<file path="config.mk">
export PLATFORM = asap7
export DESIGN_NAME = inverse_divide
export DESIGN_NICKNAME = d
export VERILOG_FILES = /design/src/rtl/snn_div_pkg.sv /design/src/rtl/serial_divider.sv /design/src/rtl/inverse_divide.sv
export SDC_FILE = /design/constraint.sdc
export NUM_CORES = 1
export LEC_CHECK = 0
export BUFFER_PORTS_ARGS = -buffer_cell BUFx2_ASAP7_75t_R
export CELL_PAD_IN_SITES_DETAIL_PLACEMENT = 1
export CELL_PAD_IN_SITES_GLOBAL_PLACEMENT = 2
export CORE_UTILIZATION = 42
export CORNER = BC
export DETAILED_ROUTE_END_ITERATION = 6
export MAX_ROUTING_LAYER = M5
export PLACE_DENSITY_LB_ADDON = 0.15
export SLEW_MARGIN = 0
export SYNTH_ARGS = -nofsm -noshare
export SYNTH_HDL_FRONTEND = slang
export SYNTH_SLANG_ARGS = --single-unit
</file>
<file path="constraint.sdc">
# times in ps, capacitances in fF
create_clock -name clk -period 361 [get_ports clk]
set_clock_uncertainty 20 [all_clocks]
set_input_delay 72.2 -clock clk [delete_from_list [all_inputs] [get_ports clk]]
set_output_delay 72.2 -clock clk [all_outputs]
set_load 0.5 [all_outputs]
</file>
<file path="src/rtl/snn_div_pkg.sv">
// Shared defaults, datapath widths and FSM encoding for the reciprocal divider.
package snn_div_pkg;
   localparam int NUMERATOR_DEF = 38250;
   localparam int SAT_MAX_DEF   = 1250;
   localparam int IN_W_DEF      = 8;
   localparam int OUT_W_DEF     = 11;
   localparam int DVD_W         = 16;
   localparam int CNT_W         = 4;

   typedef enum logic [1:0] {IDLE, CALC, DONE} state_t;
endpackage

</file>
<file path="src/rtl/serial_divider.sv">
// Restoring shift-subtract divider, one quotient bit per cycle MSB first; 16 iterations after start.
// done flags the final iteration, and quotient is complete while done is high.
module serial_divider
   import snn_div_pkg::*;
#(
   parameter int DIV_W = IN_W_DEF
)
(
   input  logic             clk,
   input  logic             rst,
   input  logic             start,
   input  logic [DVD_W-1:0] dividend,
   input  logic [DIV_W-1:0] divisor,
   output logic             done,
   output logic [DVD_W-1:0] quotient
);
   logic [DVD_W:0]   rem;
   logic [DVD_W-1:0] quo;
   logic [DIV_W-1:0] dsr;
   logic [CNT_W-1:0] cnt;
   logic             busy;
   logic [DVD_W+1:0] shifted;
   logic [DVD_W+1:0] trial;
   logic             fits;

   // quo doubles as the dividend shift register; quotient bits enter at the LSB
   always_comb begin
      shifted = {rem, quo[DVD_W-1]};
      trial   = shifted - (DVD_W+2)'(dsr);
      fits    = ~trial[DVD_W+1];
   end

   assign done     = busy && (cnt == CNT_W'(DVD_W-1));
   assign quotient = {quo[DVD_W-2:0], fits};

   always_ff @(posedge clk or negedge rst) begin
      if (!rst) begin
         rem  <= '0;
         quo  <= '0;
         dsr  <= '0;
         cnt  <= '0;
         busy <= 1'b0;
      end else if (start) begin
         rem  <= '0;
         quo  <= dividend;
         dsr  <= divisor;
         cnt  <= '0;
         busy <= 1'b1;
      end else if (busy) begin
         rem  <= fits ? trial[DVD_W:0] : shifted[DVD_W:0];
         quo  <= quotient;
         cnt  <= cnt + 1'b1;
         if (done) busy <= 1'b0;
      end
   end
endmodule

</file>
<file path="src/rtl/inverse_divide.sv">
// Reconstructs a magnitude from a reciprocal code: min(SAT_MAX, round(NUMERATOR / val_in)).
// One code in flight: 17-cycle latency (1 for code 0), result held until out_ready.
module inverse_divide
   import snn_div_pkg::*;
#(
   parameter int NUMERATOR = NUMERATOR_DEF,
   parameter int SAT_MAX   = SAT_MAX_DEF,
   parameter int IN_W      = IN_W_DEF,
   parameter int OUT_W     = OUT_W_DEF
)
(
   input  logic             clk,
   input  logic             rst,
   input  logic             in_valid,
   output logic             in_ready,
   input  logic [IN_W-1:0]  val_in,
   output logic             out_valid,
   input  logic             out_ready,
   output logic [OUT_W-1:0] val_out,
   output logic             sat
);
   state_t           state, state_nxt;
   logic [OUT_W-1:0] val_nxt;
   logic             sat_nxt;
   logic             div_start;
   logic             div_done;
   logic [DVD_W-1:0] dividend;
   logic [DVD_W-1:0] quotient;

   // adding half the divisor turns the floor division into round-to-nearest
   assign dividend = DVD_W'(NUMERATOR) + DVD_W'(val_in >> 1);

   serial_divider #(.DIV_W(IN_W)) u_div (
      .clk      (clk),
      .rst      (rst),
      .start    (div_start),
      .dividend (dividend),
      .divisor  (val_in),
      .done     (div_done),
      .quotient (quotient)
   );

   always_comb begin
      state_nxt = state;
      val_nxt   = val_out;
      sat_nxt   = sat;
      div_start = 1'b0;
      case (state)
         IDLE: begin
            if (in_valid) begin
               if (val_in == '0) begin
                  state_nxt = DONE;
                  val_nxt   = OUT_W'(SAT_MAX);
                  sat_nxt   = 1'b1;
               end else begin
                  state_nxt = CALC;
                  div_start = 1'b1;
               end
            end
         end
         CALC: begin
            if (div_done) begin
               state_nxt = DONE;
               if (quotient > DVD_W'(SAT_MAX)) begin
                  val_nxt = OUT_W'(SAT_MAX);
                  sat_nxt = 1'b1;
               end else begin
                  val_nxt = OUT_W'(quotient);
                  sat_nxt = 1'b0;
               end
            end
         end
         DONE: begin
            if (out_ready) state_nxt = IDLE;
         end
         default: state_nxt = IDLE;
      endcase
   end

   always_ff @(posedge clk or negedge rst) begin
      if (!rst) begin
         state   <= IDLE;
         val_out <= '0;
         sat     <= 1'b0;
      end else begin
         state   <= state_nxt;
         val_out <= val_nxt;
         sat     <= sat_nxt;
      end
   end

   assign in_ready  = (state == IDLE);
   assign out_valid = (state == DONE);
endmodule
</file>
<file path="asap7_excerpts/config.mk">
# Excerpt of asap7/config.mk
# The design's config.mk overrides what is set with ?=.
export DONT_USE_CELLS          = *x1p*_ASAP7* *xp*_ASAP7*
export DONT_USE_CELLS          += SDF* ICG*
export IO_PLACER_H             ?= M4
export IO_PLACER_V             ?= M5
export MIN_ROUTING_LAYER       ?= M2
export MIN_CLK_ROUTING_LAYER   ?= M4
export MAX_ROUTING_LAYER       ?= M7
</file>
<file path="asap7_excerpts/tech.lef">
# Excerpt of asap7/lef/asap7_tech_1x_201209.lef
LAYER M2
  TYPE ROUTING ;
  DIRECTION HORIZONTAL ;
  WIDTH 0.018 ;
  PITCH 0.045 0.036 ;
END M2
LAYER M3
  TYPE ROUTING ;
  DIRECTION VERTICAL ;
  PITCH 0.036 ;
  WIDTH 0.018 ;
END M3
LAYER M4
  TYPE ROUTING ;
  DIRECTION HORIZONTAL ;
  PITCH 0.048 ;
  WIDTH 0.024 ;
END M4
LAYER M5
  TYPE ROUTING ;
  DIRECTION VERTICAL ;
  PITCH 0.048 ;
  WIDTH 0.024 ;
END M5
LAYER M6
  TYPE ROUTING ;
  DIRECTION HORIZONTAL ;
  PITCH 0.064 ;
  WIDTH 0.032 ;
END M6
LAYER M7
  TYPE ROUTING ;
  DIRECTION VERTICAL ;
  PITCH 0.064 ;
  WIDTH 0.032 ;
  TYPE ROUTING ;
  DIRECTION VERTICAL ;
END M7
# Excerpt of asap7/lef/asap7sc7p5t_28_R_1x_220121a.lef
SITE asap7sc7p5t
  CLASS CORE ;
  SIZE 0.054 BY 0.270 ;
END asap7sc7p5t
</file>
<file path="asap7_excerpts/setRC.tcl">
# Excerpt of asap7/setRC.tcl
# Resistance in kohm and capacitance in fF, per um of wire. Final timing uses extracted values instead.
set_layer_rc -layer M2 -resistance 4.62311E-02 -capacitance 1.84542E-01
set_layer_rc -layer M3 -resistance 3.63251E-02 -capacitance 1.53955E-01
set_layer_rc -layer M4 -resistance 2.03083E-02 -capacitance 1.89434E-01
set_layer_rc -layer M5 -resistance 1.93005E-02 -capacitance 1.71593E-01
set_layer_rc -layer M6 -resistance 1.18619E-02 -capacitance 1.76146E-01
set_layer_rc -layer M7 -resistance 1.25311E-02 -capacitance 1.47030E-01
set_wire_rc -signal -resistance 3.23151E-02 -capacitance 1.73323E-01
set_wire_rc -clock -resistance 5.13971E-02 -capacitance 1.44549E-01
</file>
<file path="asap7_excerpts/cells.lib">
/* An excerpt, not the whole library; the values are those that the flow read. Cells: for some kinds
   of gate, the type with the most total area after synthesis (run 1). It also covers part of the
   worst setup path after synthesis (run 1). Delay tables are given for some arcs of that path. All
   files have the units and conditions of the first. Everything else is left out. */
/* asap7/lib/NLDM/asap7sc7p5t_AO_RVT_FF_nldm_211120.lib.gz */
library (asap7sc7p5t_AO_RVT_FF_nldm_211120) {
  delay_model : table_lookup;
  capacitive_load_unit (1,ff);
  leakage_power_unit : "1pW";
  time_unit : "1ps";
  voltage_unit : "1V";
  nom_temperature : 0;
  nom_voltage : 0.77;
  operating_conditions (PVT_0P77V_0C) {
    process : 1;
    temperature : 0;
    voltage : 0.77;
  }
  cell (AO21x1_ASAP7_75t_R) {
    area : 0.08748;
    leakage_power () {
      value : 82.0151;
    }
    pin (Y) {
      direction : output;
      function : "(A1 * A2) + (B)";
    }
    pin (A1) {
      direction : input;
      capacitance : 0.620008;
    }
    pin (A2) {
      direction : input;
      capacitance : 0.634173;
    }
    pin (B) {
      direction : input;
      capacitance : 0.634463;
    }
  }
}
/* asap7/lib/NLDM/asap7sc7p5t_INVBUF_RVT_FF_nldm_220122.lib.gz */
library (asap7sc7p5t_INVBUF_RVT_FF_nldm_211120) {
  lu_table_template (delay_template_7x7_x1) {
    variable_1 : input_net_transition;
    variable_2 : total_output_net_capacitance;
  }
  cell (BUFx6f_ASAP7_75t_R) {
    area : 0.1458;
    pin (Y) {
      direction : output;
      function : "A";
      timing () {
        related_pin : "A";
        timing_sense : positive_unate;
        timing_type : combinational;
        cell_rise (delay_template_7x7_x1) {
          index_1 ("5, 10, 20, 40, 80, 160, 320");
          index_2 ("2.88, 5.76, 11.52, 23.04, 46.08, 92.16, 184.32");
          values ( \
            "11.1796, 12.8783, 15.8158, 21.211, 31.6714, 52.4367, 93.878", \
            "12.7552, 14.4453, 17.3573, 22.7503, 33.1754, 54.0266, 95.4381", \
            "15.2904, 17.0001, 19.9247, 25.3504, 35.7968, 56.5456, 97.9057", \
            "18.7636, 20.5212, 23.5191, 28.9429, 39.4394, 60.216, 101.649", \
            "23.2679, 25.1298, 28.2278, 33.6601, 44.03, 64.9119, 106.453", \
            "28.7549, 30.8306, 34.1025, 39.6278, 50.11, 70.8639, 112.367", \
            "34.8474, 37.2272, 40.9109, 46.8083, 57.3144, 77.7961, 119.399" \
          );
        }
      }
    }
    pin (A) {
      direction : input;
      capacitance : 1.33316;
    }
  }
}
/* asap7/lib/NLDM/asap7sc7p5t_OA_RVT_FF_nldm_211120.lib.gz */
library (asap7sc7p5t_OA_RVT_FF_nldm_211120) {
  lu_table_template (delay_template_7x7_x1) {
    variable_1 : input_net_transition;
    variable_2 : total_output_net_capacitance;
  }
  cell (OA211x2_ASAP7_75t_R) {
    area : 0.11664;
    pin (Y) {
      direction : output;
      function : "(A1 * B * C) + (A2 * B * C)";
      timing () {
        related_pin : "A2";
        timing_sense : positive_unate;
        timing_type : combinational;
        cell_rise (delay_template_7x7_x1) {
          index_1 ("5, 10, 20, 40, 80, 160, 320");
          index_2 ("1.44, 2.88, 5.76, 11.52, 23.04, 46.08, 92.16");
          values ( \
            "18.9111, 21.8162, 26.5838, 34.8816, 50.3888, 80.7696, 141.318", \
            "20.1129, 22.9737, 27.7527, 36.0549, 51.5741, 81.9599, 142.505", \
            "22.9453, 25.7867, 30.5321, 38.8452, 54.363, 84.7548, 145.299", \
            "27.1119, 30.025, 34.8583, 43.2293, 58.7488, 89.155, 149.69", \
            "32.6219, 35.5712, 40.3539, 48.7718, 64.4179, 94.6897, 155.235", \
            "39.4536, 42.5448, 47.4759, 55.8553, 71.3019, 101.83, 162.8", \
            "46.9793, 50.5688, 55.9108, 64.4178, 79.9868, 110.3, 170.976" \
          );
        }
      }
    }
    pin (A1) {
      direction : input;
      capacitance : 0.541166;
    }
    pin (A2) {
      direction : input;
      capacitance : 0.570419;
    }
    pin (B) {
      direction : input;
      capacitance : 0.437017;
    }
    pin (C) {
      direction : input;
      capacitance : 0.447261;
    }
  }
}
/* asap7/lib/NLDM/asap7sc7p5t_SIMPLE_RVT_FF_nldm_211120.lib.gz */
library (asap7sc7p5t_SIMPLE_RVT_FF_nldm_250407) {
  cell (AND2x2_ASAP7_75t_R) {
    area : 0.08748;
    cell_leakage_power : 91.3895;
    leakage_power () {
      value : 91.3895;
    }
    pin (Y) {
      direction : output;
      function : "(A * B)";
    }
    pin (A) {
      direction : input;
      capacitance : 0.565527;
    }
    pin (B) {
      direction : input;
      capacitance : 0.577011;
    }
  }
  cell (NAND2x1_ASAP7_75t_R) {
    area : 0.08748;
    cell_leakage_power : 73.0228;
    leakage_power () {
      value : 73.0228;
    }
    pin (Y) {
      direction : output;
      function : "(!A) + (!B)";
    }
    pin (A) {
      direction : input;
      capacitance : 1.07898;
    }
    pin (B) {
      direction : input;
      capacitance : 1.08055;
    }
  }
}
/* asap7/lib/NLDM/asap7sc7p5t_SEQ_RVT_FF_nldm_220123.lib */
library (asap7sc7p5t_SEQ_RVT_FF_nldm_220123) {
  cell (DFFASRHQNx1_ASAP7_75t_R) {
    area : 0.37908;
    leakage_power () {
      value : 190.671;
    }
    pin (QN) {
      direction : output;
      function : "IQN";
    }
    pin (CLK) {
      direction : input;
      capacitance : 0.503152;
    }
    pin (D) {
      direction : input;
      capacitance : 0.623429;
    }
    pin (RESETN) {
      direction : input;
      capacitance : 0.802909;
    }
    pin (SETN) {
      direction : input;
      capacitance : 1.16446;
    }
    ff (IQN,IQNN) {
      clear : "!SETN";
      clocked_on : "CLK";
      next_state : "!D";
      preset : "!RESETN";
    }
  }
}
</file>
* Word level (Yosys, flattened, before mapping)
Cells that the tools add are included.
** Word-level totals
- Bits in registers :: 60
- Bits of input ports :: 12
- Output and inout bits :: 14
- Word-level logic and storage cells :: 55
** Cells by class
- $add $sub $neg :: 3
- Magnitude comparators :: 1
- Equality and inequality tests :: 7
- Muxes and demuxes :: 28
- Bitwise operators :: 1
- Reduce and logical (&&, ||, !) cells :: 7
** Operator list (number)
- 17-bit 2-to-1 mux :: 3
- 11-bit 2-to-1 mux :: 4
- 16-bit 2-to-1 mux :: 2
- 11-bit case mux with 2 select lines :: 1
- 18-bit by 8-bit subtractor with 18-bit output :: 1
- 16-bit by 7-bit adder with 16-bit output, first input constant :: 1
- 16-bit by 11-bit > comparator with 1-bit output, second input constant :: 1
- 1-bit 2-to-1 mux :: 10
- 8-bit logical NOT :: 1
- 2-bit 2-to-1 mux :: 4
- 4-bit 2-to-1 mux :: 2
- 2-bit case mux with 3 select lines :: 1
- 4-bit by 1-bit adder with 4-bit output, second input constant :: 1
- 4-bit equality test, second input constant :: 1
- 2-bit by 1-bit inequality test with 1-bit output, second input constant :: 2
- 2-bit inequality test, second input constant :: 2
- 4-bit AND reduction :: 1
- 2-bit nonzero test :: 2
- 3-bit AND reduction :: 1
- 2-bit by 1-bit equality test with 1-bit output, second input constant :: 1
- 2-bit equality test, second input constant :: 1
- 2-bit logical NOT :: 1
- 1-bit case mux with 2 select lines :: 1
- 1-bit logical AND :: 1
- 1-bit inverter :: 1

* Logic depth before layout (Yosys ltp)
Gate-level depths: netlist (run 1).
- Word-level depth :: 6
- Depth in mapped cells :: 11
- Mapped depth without buffers :: 10

* Cells and area by module
A second synthesis (run 1) with hierarchy kept.
** Second synthesis, totals
- Cell total of the unflattened synthesis :: 394
- Area, all modules :: 54.894 um^2
** By module, submodules not included
- serial_divider :: times used 1, cells an instance 302, area an instance 42.544 um^2, seq. area each 17.438 um^2
- inverse_divide :: times used 1, cells an instance 92, area an instance 12.349 um^2, seq. area each 5.307 um^2

* Least setup slack after synthesis (run 1)
No wires, ideal clock.
- Path kind :: register to register
- Start :: register u_div.dsr[0]
- End :: register u_div.rem[1]
- Library setup time :: 14.8 ps
- Arrival time :: 267.3 ps
- Required time :: 326.2 ps
- Slack :: 58.9 ps
- Stages on the path, launching flop included :: 12
- Buffers on the path :: 1
- Clock period less this slack :: 302.1 ps
- Cell sequence :: DFFASRHQNx1 -> INVx1 -> AND2x2 -> FAx1 -> MAJx2 -> OA211x2 -> OR3x2 -> OR3x2 -> NAND2x2 -> BUFx6f -> AO21x1 -> OA211x2
** On the way
- Longest elaborated chain between the ends :: 4
** Ends and longest elaborated chain
- start, declared :: RTL line serial_divider.sv:19 : logic [DIV_W-1:0] dsr;
- start signal, assigned :: RTL line serial_divider.sv:46 : dsr <= divisor;
- 18-bit by 8-bit subtractor with 18-bit output :: RTL line serial_divider.sv:29 : trial = shifted - (DVD_W+2)'(dsr);
- 17-bit 2-to-1 mux :: RTL line serial_divider.sv:50 : rem <= fits ? trial[DVD_W:0] : shifted[DVD_W:0];
- 17-bit 2-to-1 mux :: RTL line serial_divider.sv:49 : end else if (busy) begin
- 17-bit 2-to-1 mux :: RTL line serial_divider.sv:43 : end else if (start) begin
- end signal, assigned :: RTL line serial_divider.sv:50
- end, declared :: RTL line serial_divider.sv:17 : logic [DVD_W:0] rem;
Every way passes these cells. The select of a mux whose other input is x is not followed.
A chain may end at the register's enable or synchronous reset.

* Final worst setup path (run 1)
- Start :: register u_div.dsr[0]
- End :: register u_div.rem[4]
Same word-level chain as after synthesis.

* The excerpt's cells in the synthesized netlist (run 1)
** Cells by type
- DFFASRHQNx1 :: number 60, area of all instances 22.745 um^2
- AO21x1 :: number 29, area of all instances 2.537 um^2
- NAND2x1 :: number 28, area of all instances 2.449 um^2
- AND2x2 :: number 26, area of all instances 2.274 um^2
- OA211x2 :: number 17, area of all instances 1.983 um^2
- BUFx6f :: number 4, area of all instances 0.583 um^2
- types not in the excerpt (28) :: number 209, area of all instances 20.631 um^2
- all cells :: number 373, area of all instances 53.202 um^2

* Worst setup path after synthesis (run 1), arc by arc
No wires, ideal clock.
** Start of the path
- Path kind :: register to register
- Clock arrival at the launching flip-flop :: 0.0 ps
** Arcs
- DFFASRHQNx1 :: pins CLK -> QN, edge in and out rise -> fall, input slew 0.0 ps, fanout 1, load capacitance 0.68 fF, cell delay 34.8 ps, arrival at the output 34.8 ps
- INVx1 :: pins A -> Y, edge in and out fall -> rise, input slew 14.1 ps, fanout 5, load capacitance 4.21 fF, cell delay 17.5 ps, arrival at the output 52.3 ps
- AND2x2 :: pins A -> Y, edge in and out rise -> rise, input slew 27.6 ps, fanout 1, load capacitance 1.65 fF, cell delay 18.7 ps, arrival at the output 71.0 ps
- FAx1 :: pins CI -> CON, edge in and out rise -> fall, input slew 9.6 ps, fanout 2, load capacitance 2.15 fF, cell delay 18.3 ps, arrival at the output 89.4 ps
- MAJx2 :: pins C -> Y, edge in and out fall -> fall, input slew 34.2 ps, fanout 2, load capacitance 1.22 fF, cell delay 25.7 ps, arrival at the output 115.0 ps
- OA211x2 :: pins A2 -> Y, edge in and out fall -> fall, input slew 8.9 ps, fanout 2, load capacitance 1.70 fF, cell delay 23.8 ps, arrival at the output 138.8 ps
- OR3x2 :: pins B -> Y, edge in and out fall -> fall, input slew 11.9 ps, fanout 4, load capacitance 3.89 fF, cell delay 30.0 ps, arrival at the output 168.8 ps
- OR3x2 :: pins C -> Y, edge in and out fall -> fall, input slew 16.4 ps, fanout 4, load capacitance 4.61 fF, cell delay 32.2 ps, arrival at the output 201.0 ps
- NAND2x2 :: pins B -> Y, edge in and out fall -> rise, input slew 18.7 ps, fanout 7, load capacitance 4.96 fF, cell delay 15.7 ps, arrival at the output 216.7 ps
- BUFx6f :: pins A -> Y, edge in and out rise -> rise, input slew 24.7 ps, fanout 10, load capacitance 8.10 fF, cell delay 19.0 ps, arrival at the output 235.7 ps
- AO21x1 :: pins A2 -> Y, edge in and out rise -> rise, input slew 11.9 ps, fanout 1, load capacitance 0.57 fF, cell delay 13.7 ps, arrival at the output 249.4 ps
- OA211x2 :: pins A2 -> Y, edge in and out rise -> rise, input slew 7.3 ps, fanout 1, load capacitance 0.62 fF, cell delay 17.8 ps, arrival at the output 267.3 ps
** End of the path
- Arrival time :: 267.3 ps
- Required time :: 326.2 ps
- Slack :: 58.9 ps

==> results.toml, run 1 <==
[critical_path]
startpoint_type = "register"
critPathBufInv = 1
cp.arrival_ps = 333
path_class = "register to register"
cp_common_cell = "OR3x2"
slowest_delay_ps = 40
end_kind = "register"
path_max_fanout = 16
cp_slowest_cell = "DFFASRHQNx1"
path_cells = "INVx1, AND2x2, FAx1, MAJx2, OA211x2, OR3x2, OR3x2, NAND2x2, AND4x2, OR3x2"
cp.required_ps = 373
cp_top_family = "simple AND/OR/NAND/NOR gates"

[clock_network]
cts_tree = "built"
clock_sinks = 60
ctsHtreeMaxLevel = 3
numCtsBuffers = 9
post-cts-setup-buffers = 0
clk_pin_slew_ps = 17
clkLatencyLatePin_ps = 47
ctsResizeCount = 0
clockBufferDepth = 2
root_buffer = "BUFx4"
ctsHoldBuffers = 0

[power_and_ir_drop]
power.leakage_nw = 31.1
seq_power_share_pct = 33.5
ir_worst_vdd_mv = 10.4
p_int_w = 0.00101
cellPowerDensity_nw_per_um2 = 27600
p_sw_share_pct = 39.7
power_frac_clock_pct = 11.9
combPwrFrac_pct = 54.6
power_switching_w = 0.000661

[timing]
slew_violations = 0
fin_crit_sh_pct = 88.9
tns_ps = 0
final-hold-violation-count = 0
worst_slack_ps = 40.1
period_minus_slack_ps = 321
maxSlewHeadroom_pct = 37.4
fmax_mhz = 3120
setup-violations-final = 0
worst_pin_slew_ps = 200
rsz0062_at_grt = "false"

[grt]
grt_usage_pct = 10.2
grt_pass1_vias = 3529
grt_pass1_wl_mm = 1.78
gr-total-overflow = 0
grt_max_degree = 61

[yosys]
synth_area_um2 = 53.2
synth.most_common_cell = "DFFASRHQNx1"
synth_top_area_share_pct = 42.8
yosys-top-cells-area = "DFFASRHQNx1, AO21x1, NAND2x1"
yosys.area.top_type = "DFFASRHQNx1"
synth_cell_type_count = 34
syn_avg_cell_area_um2 = 0.143
async_flop_share_pct = 100
synthCells = 373
synthFlopType = "DFFASRHQNx1"
ys.warnings.count = 1
netlist_top_cells_count = "DFFASRHQNx1, INVx1, AO21x1"
ys_seq_area_share_pct = 42.8
synth.ff_latch_count = 60

[floorplan]
die_h_um = 13.3
pin_count = 26
initial_core_util_pct = 43.0
core_um2 = 124
dieArea_um2 = 176
row_count = 41
die_w_um = 13.3

[cells_and_area]
multi_input_area_um2 = 26.8
diodes = 0
drive_gt1_share_pct = 29.6
finalNetCount = 464
ff_latch_area_um2 = 22.7
syn2layout_area_growth_pct = 13.3
fill_cells = 847
stdcell_count = 538

[status]
status = "completed"

[placement]
gp_congestion = 0.575
port_buffers = 25
hpwlAfterDp_um = 788
dp.cells = 522
dp_slack_ps = 44.6

[routing]
postRouteAntennaNets = 0
drc = 0
finalWirelength_mm = 1.09
post_drt_wl_per_cell_um = 2.02
vias = 3606
first_iter_violations = 135
dr.pass1.iters = 4
viasPerCell = 6.70

[flow_run]
drv_cap = 0

[worst_hold_path]
min_path_type = "register to register"
## power groups by stage
stage | clock network [W] | registers [W] | logic, W
finish | 0.000198 | 0.000558 | 0.000910
global route | 0.000209 | 0.000569 | 0.000957
CTS | 0.000202 | 0.000560 | 0.000913
detailed placement | 0 | 0.000566 | 0.000910
global placement | 0 | 0.000565 | 0.000902
floorplan | 0 | 0.000521 | 0.000875
## registers in the layout, summed over array words and instances (netlist names)
register and flops:
u_div.rem 17, u_div.quo 16, val_out 11, u_div.dsr 8
u_div.cnt 4, state 2, sat 1, u_div.busy 1
## per-stage QoR
step                area [µm²]  hold slack [ps]  utilization, %  total power, W
floorplan                 55.8             17.3               -         0.00140
global placement          58.6             18.4            47.3         0.00147
detailed placement        58.6             18.8            47.3         0.00148
CTS                       60.3             19.0            48.7         0.00168
global route              60.3             18.3            48.7         0.00174
finish                    60.3             18.8            48.7         0.00167
## worst reg2reg max path: stages (launching register included)
cell	delay (ps)
DFFASRHQNx1	40
INVx1	19
AND2x2	20
FAx1	19
MAJx2	26
OA211x2	25
OR3x2	31
OR3x2	33
NAND2x2	28
AND4x2	35
OR3x2	13
## cell usage in the layout, fill, tap and decap left out, drive strengths merged, types with 6 or more instances in the layout
master / synthesis / final
OR3: 18 / 18
NOR2: 17 / 17
OAI21: 7 / 7
AO21: 29 / 29
AND4: 10 / 10
AOI22: 7 / 7
INV: 43 / 46
OA21: 10 / 10
TIEHI: 1 / 60
OA211: 17 / 17
DFFASRHQN: 60 / 60
BUF: 20 / 41
AND3: 18 / 18
NAND2: 29 / 29
AND2: 26 / 26
XOR2: 7 / 7
AND5: 6 / 6
XNOR2: 14 / 14
## per-layer routing
layer,routed length [µm],up-vias,track usage (%)
M7,0,-,-
M6,0,0,-
M5,29,0,2.31
M4,47,35,1.91
M3,550,111,15.9
M2,461,2081,18.3
M1,-,1379,-
## path summary, 6_finish.rpt
kind,start,end,slack [ps],depth (start not counted)
setup / recovery,u_div.dsr[0]$_DFFE_PN0P_,u_div.rem[4]$_DFFE_PN0P_,40,10
hold / removal,val_out[5]$_DFFE_PN0P_,val_out[5]$_DFFE_PN0P_,19,1
setup reg to reg,u_div.dsr[0]$_DFFE_PN0P_,u_div.rem[4]$_DFFE_PN0P_,40,10
hold reg to reg,val_out[5]$_DFFE_PN0P_,val_out[5]$_DFFE_PN0P_,19,1
max in group asynchronous,rst,u_div.rem[7]$_DFFE_PN0P_,235,1
min in group asynchronous,rst,val_out[8]$_DFFE_PN0P_,46,1
## layout make-up
| type | instances | share of cell area, % |
|---|---|---|
| Multi-Input combinational cell | 249 | 44.4 |
| Clock inverter | 3 | 0.387 |
| Tie cell | 60 | 4.35 |
| Clock buffer | 13 | 2.44 |
| Sequential cell | 60 | 37.7 |
| Tap cell | 82 | 3.97 |
| Inverter | 43 | 3.12 |
| Timing Repair Buffer | 28 | 3.56 |
## cell families after synthesis
group	share of synthesized area [%]
AO/OA/AOI/OAI	19.8
XOR/XNOR	6.41
adder cells (fa/ha/maj)	1.12
buffers and inverters	6.82
flip-flops	42.8
other	0.0822
AND/OR/NAND/NOR	23.0
No activity file was read; power rests on OpenSTA's default activity.
==> run 2: changes to the inputs <==
--- a/config.mk
+++ b/config.mk
@@ -7,8 +7,8 @@
 export LEC_CHECK = 0
-export BUFFER_PORTS_ARGS = -buffer_cell BUFx2_ASAP7_75t_R
 export CELL_PAD_IN_SITES_DETAIL_PLACEMENT = 1
 export CELL_PAD_IN_SITES_GLOBAL_PLACEMENT = 2
-export CORE_UTILIZATION = 42
+export CORE_UTILIZATION = 44
 export CORNER = BC
 export DETAILED_ROUTE_END_ITERATION = 6
+export DONT_BUFFER_PORTS = 1
 export MAX_ROUTING_LAYER = M5
--- a/constraint.sdc
+++ b/constraint.sdc
@@ -5,2 +5,2 @@
 set_output_delay 72.2 -clock clk [all_outputs]
-set_load 0.5 [all_outputs]
+set_load 1 [all_outputs]
==> run 2 against run 1 <==
  * Wire length increased by 0.74%
  * Die area decreased by 3.9%
  * Worst hold slack got worse by 11 ps
  * Cell count decreased by 4.6%
  * Via count decreased by 0.53%
  * Power decreased by 1.2%
  * Non-clock buffer count decreased by 23
  * Clock power decreased by 4%
  * Sequential power about the same
  * Register-to-register slack about the same
  * Critical path depth unchanged
  * Largest power group unchanged
  * Highest routed layer unchanged
==> results.toml, run 2 (same netlist as run 1, synthesis figures left out) <==
[cells_and_area]
stdcell_count = 513
syn2layout_area_growth_pct = 9.81
multi_input_area_um2 = 26.8
diodes = 0
drive_gt1_share_pct = 25.9
largest_register_ffs = 17
finalNetCount = 441
ff_latch_area_um2 = 22.7
fill_cells = 804
top_regs = "u_div.rem (17), u_div.quo (16), val_out (11)"
regMostFlops = "u_div.rem"
layout_common_cells = "DFFASRHQNx1, TIEHIx1, INVx1, AO21x1, NAND2x1"

[timing]
setup-violations-final = 0
worst_pin_slew_ps = 200
maxSlewHeadroom_pct = 37.4
rsz0062_at_grt = "false"
fin_crit_sh_pct = 89.1
tns_ps = 0
period_minus_slack_ps = 322
final-hold-violation-count = 0
slew_violations = 0
fmax_mhz = 3110

[critical_path]
end_kind = "register"
path_class = "register to register"
cp.arrival_ps = 334
startpoint_type = "register"
cp.required_ps = 373
path_max_fanout = 16

[grt]
use_m2_pct = 19.4
grtUsagem3_pct = 16.5
grt_pass1_vias = 3508
grt_usage_pct = 10.8
grt_max_degree = 61
grt_busiest_layer = "M2"
grt_use_m4_pct = 1.72
gr-total-overflow = 0
grt_pass1_wl_mm = 1.76

[placement]
dp.cells = 496
port_buffers = 0
gp_congestion = 0.588
hpwlAfterDp_um = 787

[clock_network]
clk_pin_slew_ps = 15
cts_tree = "built"
clock_sinks = 60
numCtsBuffers = 9
clkLatencyLatePin_ps = 46
clockBufferDepth = 2
ctsResizeCount = 0
root_buffer = "BUFx4"
ctsHtreeMaxLevel = 3

[power_and_ir_drop]
power.leakage_nw = 29.5
ir_worst_vdd_mv = 9.18
cellPowerDensity_nw_per_um2 = 28200

[status]
status = "completed"

[routing]
postRouteAntennaNets = 0
vias = 3587
viasPerCell = 6.99
post_drt_wl_per_cell_um = 2.14
first_iter_violations = 130
finalWirelength_mm = 1.10
dr.pass1.iters = 3
drc = 0

[flow_run]
drv_cap = 0

[floorplan]
die_h_um = 13.0
initial_core_util_pct = 44.9
dieArea_um2 = 169
core_um2 = 118
pin_count = 26
row_count = 40
die_w_um = 13.0

[worst_hold_path]
min_path_type = "input pin to register"
-- run 2: critical path, stage by stage (launching register included) --
cell and delay [ps]:
DFFASRHQNx1 39, INVx1 19, AND2x2 19, FAx1 20
MAJx2 26, OA211x2 25, OR3x2 31, OR3x2 33
NAND2x2 29, AND4x2 32, OR3x2 13
-- run 2: power by group --
group          internal (W)  switching, W
logic              0.000489      0.000409
registers          0.000405      0.000152
clock network     0.0000994     0.0000903
-- run 2: through the flow --
step | area, µm² | power (W) | hold WS (ps) | setup WS [ps] | utilization, %
final | 58.4 | 0.00164 | 7.98 | 39.2 | 49.3
after global routing | 58.4 | 0.00171 | 5.52 | 30.2 | 49.3
after CTS | 58.4 | 0.00165 | 6.68 | 39.8 | 49.3
after detailed placement | 56.7 | 0.00146 | 18.5 | 43.4 | 47.9
after global placement | 56.7 | 0.00145 | 18.3 | 46.8 | 47.9
after floorplan | 55.8 | 0.00140 | 17.3 | 58.9 | -
-- run 2: final timing paths --
check                                           end                      from  depth (start not counted)  slack (ps)
min in group asynchronous    val_out[8]$_DFFE_PN0P_                       rst                          1          48
min reg2reg                  val_out[7]$_DFFE_PN0P_    val_out[7]$_DFFE_PN0P_                          1          18
min                        u_div.dsr[6]$_DFFE_PN0P_                 val_in[6]                          1           8
max in group asynchronous    val_out[1]$_DFFE_PN0P_                       rst                          1         237
max reg2reg                u_div.rem[6]$_DFFE_PN0P_  u_div.dsr[0]$_DFFE_PN0P_                         10          39
max                        u_div.rem[6]$_DFFE_PN0P_  u_div.dsr[0]$_DFFE_PN0P_                         10          39
-- run 2: final cells by class --
| cell class | count | area share (%) |
|---|---|---|
| Multi-Input combinational cell | 249 | 45.8 |
| Sequential cell | 60 | 38.9 |
| Tie cell | 60 | 4.49 |
| Tap cell | 80 | 3.99 |
| Inverter | 43 | 3.22 |
| Clock buffer | 15 | 2.67 |
| Timing Repair Buffer | 5 | 0.724 |
| Clock inverter | 1 | 0.125 |
-- run 2: timing repair --
| item | 4_1_cts | 5_1_grt |
|---|---|---|
| hold buffers | 1 | 0 |
| endpoints found under the setup margin | 0 | 0 |
| endpoints found under the hold margin | 60 | 0 |
| setup buffers | 0 | 0 |
-- run 2: per-layer routing --
metal	part of all wire, %	routed length (µm)
M3	49	539
M4	5.7	63
M6	0	0
M7	0	0
M2	41	453
M5	3.5	38
==> run 3: changes to the inputs <==
Clock period 361 ps to 330 ps, I/O delays scaled along.
==> run 3 against run 2 <==
  * Non-clock buffer count rose by 5
  * Worst hold slack worse by 3.2 ps
  * Combinational power increased by 14%
  * Clock-buffer cell count did not move
  * Global-route usage is 0.17 points higher
  * Register-to-register slack got worse by 20 ps
  * First-iteration DRC count down 25%
==> results.toml, run 3 (same netlist as run 1, synthesis figures left out) <==
[placement]
placed_area_um2 = 57.2
port_buffers = 0
gp_congestion = 0.591
hpwlAfterDp_um = 779

[grt]
grt_max_degree = 61
grt_use_m4_pct = 1.96
grt_busiest_layer = "M2"
use_m2_pct = 20.5
grtUsagem3_pct = 16.3
grt_pass1_wl_mm = 1.78
grt_usage_pct = 11.0
grt_pass1_vias = 3461
gr-total-overflow = 0

[critical_path]
end_kind = "register"
path_max_fanout = 16
path_class = "register to register"
startpoint_type = "register"
cp.arrival_ps = 322
cp.required_ps = 341

[timing]
fin_crit_sh_pct = 94.1
setup-violations-final = 0
fmax_mhz = 3220
worst_pin_slew_ps = 198
maxSlewHeadroom_pct = 38.2
slew_violations = 0
period_minus_slack_ps = 311
tns_ps = 0
hold_slack_ps = 4.79
final-hold-violation-count = 0
rsz0062_at_grt = "false"

[floorplan]
core_um2 = 118
die_h_um = 13.0
die_w_um = 13.0
initial_core_util_pct = 44.9
dieArea_um2 = 169
row_count = 40
pin_count = 26

[clock_network]
cts_tree = "built"
numCtsBuffers = 9
clockBufferDepth = 2
clk_pin_slew_ps = 15
clkLatencyLatePin_ps = 45
post-cts-setup-buffers = 0
ctsHtreeMaxLevel = 3
root_buffer = "BUFx4"
clock_sinks = 60

[power_and_ir_drop]
ir_worst_vdd_mv = 11.4
power_frac_clock_pct = 12.8
power_switching_w = 0.000715
combPwrFrac_pct = 55.2
total_power_w = 0.00185
power.leakage_nw = 30.3
p_int_w = 0.00113
p_sw_share_pct = 38.7
cellPowerDensity_nw_per_um2 = 31200
seq_power_share_pct = 32.0

[cells_and_area]
syn2layout_area_growth_pct = 11.3
fill_cells = 817
top_regs = "u_div.rem (17), u_div.quo (16), val_out (11)"
largest_register_ffs = 17
utilization_pct = 50.0
layout_common_cells = "DFFASRHQNx1, TIEHIx1, INVx1, AO21x1, NAND2x1"
finalNetCount = 446
diodes = 0
final_cell_area_um2 = 59.2
drive_gt1_share_pct = 26.5
regMostFlops = "u_div.rem"

[status]
status = "completed"

[worst_hold_path]
min_path_type = "input pin to register"

[routing]
drc = 0
dr.pass1.iters = 4
finalWirelength_mm = 1.10
viasPerCell = 7.04
first_iter_violations = 97
postRouteAntennaNets = 0
vias = 3638
post_drt_wl_per_cell_um = 2.12

[flow_run]
drv_cap = 0
[run 3: repair_timing]
item	4_1_cts	5_1_grt
hold buffers	1	1
gates resized for setup	0	0
hold endpoints to repair	60	1
[run 3: final timing paths]
kind / startpoint / to / slack [ps] / cells after the start
max: u_div.dsr[0]$_DFFE_PN0P_ / u_div.rem[2]$_DFFE_PN0P_ / 19 / 10
min: out_ready / state[1]$_DFFE_PN0P_ / 5 / 2
max reg2reg: u_div.dsr[0]$_DFFE_PN0P_ / u_div.rem[2]$_DFFE_PN0P_ / 19 / 10
min reg2reg: val_out[5]$_DFFE_PN0P_ / val_out[5]$_DFFE_PN0P_ / 19 / 1
max in group asynchronous: rst / u_div.rem[7]$_DFFE_PN0P_ / 212 / 1
min in group asynchronous: rst / val_out[9]$_DFFE_PN0P_ / 43 / 1
[run 3: routing by layer]
layer,vias to the layer above,wire length [µm]
M4,28,57
M7,-,0
M2,2139,471
M5,0,36
M1,1342,-
M6,0,0
M3,129,530
[run 3: critical path: stages (launching register included)]
cell and delay, ps:
DFFASRHQNx1 40, INVx1 10, AND2x2 17, FAx1 19, MAJx2 26, OA211x2 24, OR3x2 31, OR3x2 34
NAND2x2 29, AND4x2 32, OR3x2 13
[run 3: stage by stage]
stage          worst slack (ps)  cells
2_1_floorplan              27.9    432
3_3_place_gp               27.0    500
3_5_place_dp               23.2    500
4_1_cts                    21.2    516
5_1_grt                    11.0    517
6_report                   19.5    517
[run 3: area by class of cell]
type	count	area, µm²	share of cell area (%)
clock buffer	15	1.88	3.18
inverter	43	1.88	3.18
multi-input combinational	249	26.8	45.2
sequential	60	22.7	38.4
tap	80	2.33	3.94
tie	60	2.62	4.43
timing repair buffer	10	0.962	1.63
[run 3: power groups by stage]
stage,Clock (W),Sequential (W),Combinational (W)
global placement,0,0.000597,0.00100
global route,0.000248,0.000603,0.00107
CTS,0.000240,0.000593,0.00102
detailed placement,0,0.000599,0.00101
floorplan,0,0.000570,0.000959
finish,0.000237,0.000592,0.00102
